### src/rtl/mem_access_unit.sv
// mem_access_unit: memory-side sequencer for the multicycle datapath.
// Takes one fetch/load/store request at a time, strobes a synchronous word
// memory with a fixed read latency, latches fetched words into ir and loaded
// words into mdr, and returns a one-cycle done (and err) pulse to control.
module mem_access_unit #(
    parameter int unsigned MEM_LATENCY = 2,
    parameter logic [31:0] RESET_IR    = 32'h0000_0000
) (
    input  logic        clock,
    input  logic        reset,
    input  logic        req,
    input  logic [1:0]  op,
    input  logic        iord,
    input  logic [31:0] pc,
    input  logic [31:0] alu_out,
    input  logic [31:0] wdata,
    output logic        busy,
    output logic        done,
    output logic        err,
    output logic [31:0] ir,
    output logic [31:0] mdr,
    output logic [5:0]  opcode,
    output logic [4:0]  rs,
    output logic [4:0]  rt,
    output logic [4:0]  rd,
    output logic [4:0]  shamt,
    output logic [5:0]  funct,
    output logic [15:0] imm,
    output logic [25:0] jaddr,
    output logic        mem_en,
    output logic        mem_we,
    output logic [31:0] mem_addr,
    output logic [31:0] mem_wdata,
    input  logic [31:0] mem_rdata
);

    typedef enum logic [2:0] {
        S_IDLE,
        S_ACCESS,
        S_WAIT,
        S_DONE,
        S_ERR
    } state_t;

    localparam logic [1:0] OP_FETCH = 2'b00;
    localparam logic [1:0] OP_LOAD  = 2'b01;
    localparam logic [1:0] OP_STORE = 2'b10;
    localparam logic [1:0] OP_RSVD  = 2'b11;

    localparam logic [3:0] LAT_INIT = 4'(MEM_LATENCY);

    state_t      r_state;
    logic [1:0]  r_op;
    logic [3:0]  r_cnt;

    logic [31:0] w_addr;
    logic        w_bad;

    // Address mux and request legality, evaluated only while idle.
    always_comb begin
        w_addr = iord ? alu_out : pc;
        w_bad  = (w_addr[1:0] != 2'b00) || (op == OP_RSVD);
    end

    // Access sequencer: all outputs are registered here.
    always_ff @(posedge clock or negedge reset) begin
        if (!reset) begin
            r_state   <= S_IDLE;
            r_op      <= OP_FETCH;
            r_cnt     <= 4'd0;
            busy      <= 1'b0;
            done      <= 1'b0;
            err       <= 1'b0;
            mem_en    <= 1'b0;
            mem_we    <= 1'b0;
            mem_addr  <= 32'h0;
            mem_wdata <= 32'h0;
            ir        <= RESET_IR;
            mdr       <= 32'h0;
        end else begin
            // NOTE: pulse outputs default low every cycle so no state can leave one stuck high.
            done   <= 1'b0;
            err    <= 1'b0;
            mem_en <= 1'b0;
            mem_we <= 1'b0;
            case (r_state)
                S_IDLE: begin
                    if (req) begin
                        busy <= 1'b1;
                        r_op <= op;
                        if (w_bad) begin
                            r_state <= S_ERR;
                        end else begin
                            // Strobe is registered here so it is high exactly in the ACCESS cycle.
                            r_state   <= S_ACCESS;
                            mem_en    <= 1'b1;
                            mem_we    <= (op == OP_STORE);
                            mem_addr  <= w_addr;
                            mem_wdata <= wdata;
                        end
                    end
                end
                S_ACCESS: begin
                    r_cnt   <= LAT_INIT;
                    r_state <= S_WAIT;
                end
                S_WAIT: begin
                    // Counter reaches 1 in the cycle mem_rdata is valid.
                    if (r_cnt == 4'd1) begin
                        if (r_op == OP_FETCH) begin
                            ir <= mem_rdata;
                        end else if (r_op == OP_LOAD) begin
                            mdr <= mem_rdata;
                        end
                        done    <= 1'b1;
                        r_state <= S_DONE;
                    end else begin
                        r_cnt <= r_cnt - 4'd1;
                    end
                end
                S_DONE: begin
                    // Requests seen here are dropped; the next one is taken back in IDLE.
                    busy    <= 1'b0;
                    r_state <= S_IDLE;
                end
                S_ERR: begin
                    // ERR occupies the slot ACCESS would take, without a strobe,
                    // so the error pulse appears in DONE two cycles after the request.
                    done    <= 1'b1;
                    err     <= 1'b1;
                    r_state <= S_DONE;
                end
                default: begin
                    r_state <= S_IDLE;
                end
            endcase
        end
    end

    // Instruction field decode for the control unit.
    assign opcode = ir[31:26];
    assign rs     = ir[25:21];
    assign rt     = ir[20:16];
    assign rd     = ir[15:11];
    assign shamt  = ir[10:6];
    assign funct  = ir[5:0];
    assign imm    = ir[15:0];
    assign jaddr  = ir[25:0];

endmodule

### config.mk
export PLATFORM = ihp-sg13g2
export DESIGN_NAME = mem_access_unit
export DESIGN_NICKNAME = d
export VERILOG_FILES = /design/src/rtl/mem_access_unit.sv
export SDC_FILE = /design/constraint.sdc
export NUM_CORES = 1
export LEC_CHECK = 0
export ABC_AREA = 1
export BUFFER_PORTS_ARGS = -buffer_cell sg13g2_buf_2
export CAP_MARGIN = 10
export CORE_MARGIN = 25
export CORE_UTILIZATION = 48
export CTS_BUF_LIST = sg13g2_buf_4
export CTS_CLUSTER_SIZE = 5
export DETAILED_ROUTE_END_ITERATION = 8
export PLACE_DENSITY = 0.86
export SYNTH_ARGS = -nofsm -noshare
export SYNTH_HDL_FRONTEND = slang
export SYNTH_SLANG_ARGS = --single-unit
### constraint.sdc
create_clock -name clock -period 3 [get_ports clock]
set_clock_uncertainty 0.15 [all_clocks]
set_input_delay 0 -clock clock [delete_from_list [all_inputs] [get_ports clock]]
set_output_delay 0 -clock clock [all_outputs]
set_load 0.01 [all_outputs]
==> out/metrics.csv <==
stage,metric,value,unit
logic_synthesis,syn_area_per_cell,17.1,um^2
global_routing,first-pass GRT wire length,63600,um
logic_synthesis,simple logic cell fraction of the synthesized area,29.9,%
setup_path,slowest CP cell,dlygate4sd3_1,
clocking,Clock Sinks,142,
logic_synthesis,sequential area share after synthesis,54.6,%
power,Pint,5540,uW
sta,Final Hold Viols,0,
power,leakage power,0.650,uW
place,Port-buffer cells,340,
place,GPL Wtd Cong,0.634,
sta,min Tclk post-route,2.60,ns
sta,Final setup viols,0,
floorplanning,row cnt,42,
setup_path,worst setup path category,in -> reg,
outcome,status,"complete, but fails checks",
logic_synthesis,largest family of logic cells by synthesized area,simple AND/OR/NAND/NOR gates,
setup_path,CP cell instances,dlygate4sd3_1 -> buf_2 -> nand2_1 -> dlygate4sd3_1 -> nand3_1 -> dlygate4sd3_1 -> nor2_1 -> nand2_1 -> buf_1 -> buf_2 -> buf_1 -> nand2_1 -> nand2_1,
power,Reg power frac,51.8,%
power,clock share of power,14.2,%
routing,# DRC,0,
routing,remaining antenna violation count,0,
place,placed inst area,15200,um^2
setup_path,crit start category,primary input,
setup_path,r2r worst-path depth,8,
hold_path,worst hold start,mem_rdata[22],
cells_and_area,Final Instance Count excl. Fillers,1271,
logic_synthesis,Post-Syn Area,12700,um^2
hold_path,Min-Delay Path Class,in -> reg,
logic_synthesis,yosys warns,1,
global_routing,initial antenna violation count,0,
clocking,Resize count post-CTS,0,
sta,fin crit share,86.7,%
outcome,failing checks,max-fanout violations,
clocking,"Reg clk slew, reported paths",0.05,ns
clocking,Longest Clk Path Bufs,3,
clocking,worst skew pair latency,0.40,ns
logic_synthesis,post-synthesis xor/xnor area fraction,0.228,%
job,maxcap violations,0,
power,Net Sw Power,2540,uW
logic_synthesis,Gate Count Post-Synth,746,
cells_and_area,Antenna Cells,0,
setup_path,nature of the critical path endpoint,flop,
clocking,cts bufs inserted,49,
logic_synthesis,library cells used by synthesis,24,
hold_path,Worst Hold End,ir[22],
logic_synthesis,syn_nets,880,
global_routing,largest net degree at the start of global routing,17,
cells_and_area,share of layout cells above drive strength 1,39.7,%
setup_path,CP max FO,8,
setup_path,arrival time of the worst setup path,2.72,ns
sta,Rel. slew slack,84.6,%
place,placed insts,1053,
sta,Slew @ Worst Pin,0.386,ns
sta,hold_ws,0.0269,ns
power,Worst VDD drop,6.82,mV
routing,DR WL/cell,35.1,um
floorplanning,die boundary width,213,um
sta,fmax,384,MHz
global_routing,vias in the first global route,7658,
global_routing,Overflow after GRT,0,
setup_path,reg2reg end,mem_addr[23],
floorplanning,Starting Density,49.5,%
hold_path,hold path depth,4,
clocking,CTS tree,built,
floorplanning,number of tap instances,0,
routing,vias,7634,
floorplanning,Die Ht,213,um
clocking,H-tree levels,5,
power,pwr/cell area,436,nW/um^2
cells_and_area,area delta synth->final,45.4,%
power,sw frac,31.4,%
cells_and_area,post-route design area,18500,um^2
floorplanning,die area,45300,um^2
logic_synthesis,multiplexer share of the synthesized area,4.27,%
setup_path,CP peak stage delay,0.42,ns
setup_path,RR Startpoint,r_state[0],
setup_path,"Req. time, crit path",3.12,ns
sta,Final Max Tran Viols,0,
setup_path,Crit path top cell by count,nand2_1,
sta,RSZ-0062 raised after global routing,false,
routing,Routed WL,44600,um
floorplanning,core area,25800,um^2
clocking,Root Buffer,buf_4,
global_routing,GRT Resource Usage Total,12.8,%
sta,max-fanout violation count,1,
routing,Iter 0 DRT Violations,693,
routing,vias per inst,6.01,
logic_synthesis,post-synthesis compound-gate area fraction,0.456,%
cells_and_area,final net count,1393,
setup_path,R2R Setup Slk,0.89,ns
place,DPL Wire Length,27800,um
routing,drt pass-1 iters,5,
floorplanning,Ports,341,
sta,sum of negative setup slack,0,ns
power,Comb pwr share,34.1,%
logic_synthesis,Synth Register Bits,142,
-- cell usage after synthesis (all sizes together) --
cell type    n  share of area, %
or2          1             0.071
nor3         3              0.27
a21oi        1             0.071
mux2        30               4.3
xor2         1              0.11
buf        123                10
o21ai        4              0.28
xnor2        1              0.11
dfrbpq     142                55
nor2         6              0.34
nand2b       1             0.071
nor2b        5              0.38
nand2      277                19
nand3      137               9.8
inv         12              0.53
and2         1             0.071
a21o         1              0.10
-- worst max-delay path by stage --
stage / to / slack [ns] / startpoint
after floorplan: ir[0] / 1.83 / r_state[1]
after global placement: ir[5] / 1.24 / r_state[1]
after detailed placement: ir[5] / 1.18 / r_state[1]
after CTS: mem_wdata[24] / 0.71 / pc[1]
after global routing: mem_wdata[17] / 0.41 / pc[1]
final: mem_wdata[23] / 0.40 / pc[1]
-- layout by cell type, fill, tap and decap left out, types with 2 or more instances in the layout --
cell type      instances
nand2_2              112
mux2_1                30
nand2_1              165
nor2_1                 6
buf_4                 49
dfrbpq_1             142
dlygate4sd3_1        155
nor3_1                 2
o21ai_1                4
inv_1                 25
buf_2                341
nor2b_1                4
nand3_1              137
buf_1                 89
-- flip-flops by register name, summed over array words and instances, names as in the netlist --
| register | cells |
|---|---|
| busy | 1 |
| done | 1 |
| err | 1 |
| ir | 32 |
| mdr | 32 |
| mem_addr | 32 |
| mem_en | 1 |
| mem_wdata | 32 |
| mem_we | 1 |
| r_cnt | 4 |
| r_op | 2 |
| r_state | 3 |
-- cell families after synthesis --
| kind of cell | count (synthesis) |
|---|---|
| and+or+nand+nor | 431 |
| DFF | 142 |
| buffers and inverters | 135 |
| muxes | 30 |
| AOI/OAI and AO/OA | 6 |
| xor gates and xnor gates | 2 |
-- repair_timing --
action,CTS,global route
setup buffers,0,0
hold endpoints to repair,147,3
hold buffers,152,3
-- layer usage --
layer | GRT usage, % | wire length (um) | vias to the layer above
Metal5 | 0 | 13 | -
Metal4 | 1.28 | 3410 | 6
Metal3 | 20.4 | 20400 | 506
Metal2 | 30.5 | 20800 | 3629
Metal1 | - | - | 3493
-- power groups by stage --
stage	logic, uW	clock network, uW	registers (uW)
after floorplan	1160	0	4220
after global placement	2410	0	4120
after detailed placement	2480	0	4140
after CTS	2620	1110	4130
after global routing	2960	1230	4250
final	2750	1150	4180
-- critical path: cells and delay by family --
family        cells  cell delay [ns]
buf+inv           7             1.73
simple gates      6             0.99
-- through the flow --
| step | util, % | power (uW) | setup slack, ns |
|---|---|---|---|
| 6_report | 71.9 | 8080 | 0.398 |
| 3_5_place_dp | 59.0 | 6620 | 1.18 |
| 2_1_floorplan | - | 5380 | 1.83 |
| 5_1_grt | 71.9 | 8440 | 0.407 |
| 4_1_cts | 71.7 | 7870 | 0.709 |
| 3_3_place_gp | 59.0 | 6530 | 1.24 |
-- area by class of cell --
type / count / area, um^2
fill: 1007 / 7230
multi-input combinational: 469 / 4450
sequential: 142 / 6960
clock inverter: 14 / 76.2
clock buffer: 49 / 711
timing repair buffer: 585 / 6270
inverter: 12 / 67.1
(Power assumes the default switching activity.)
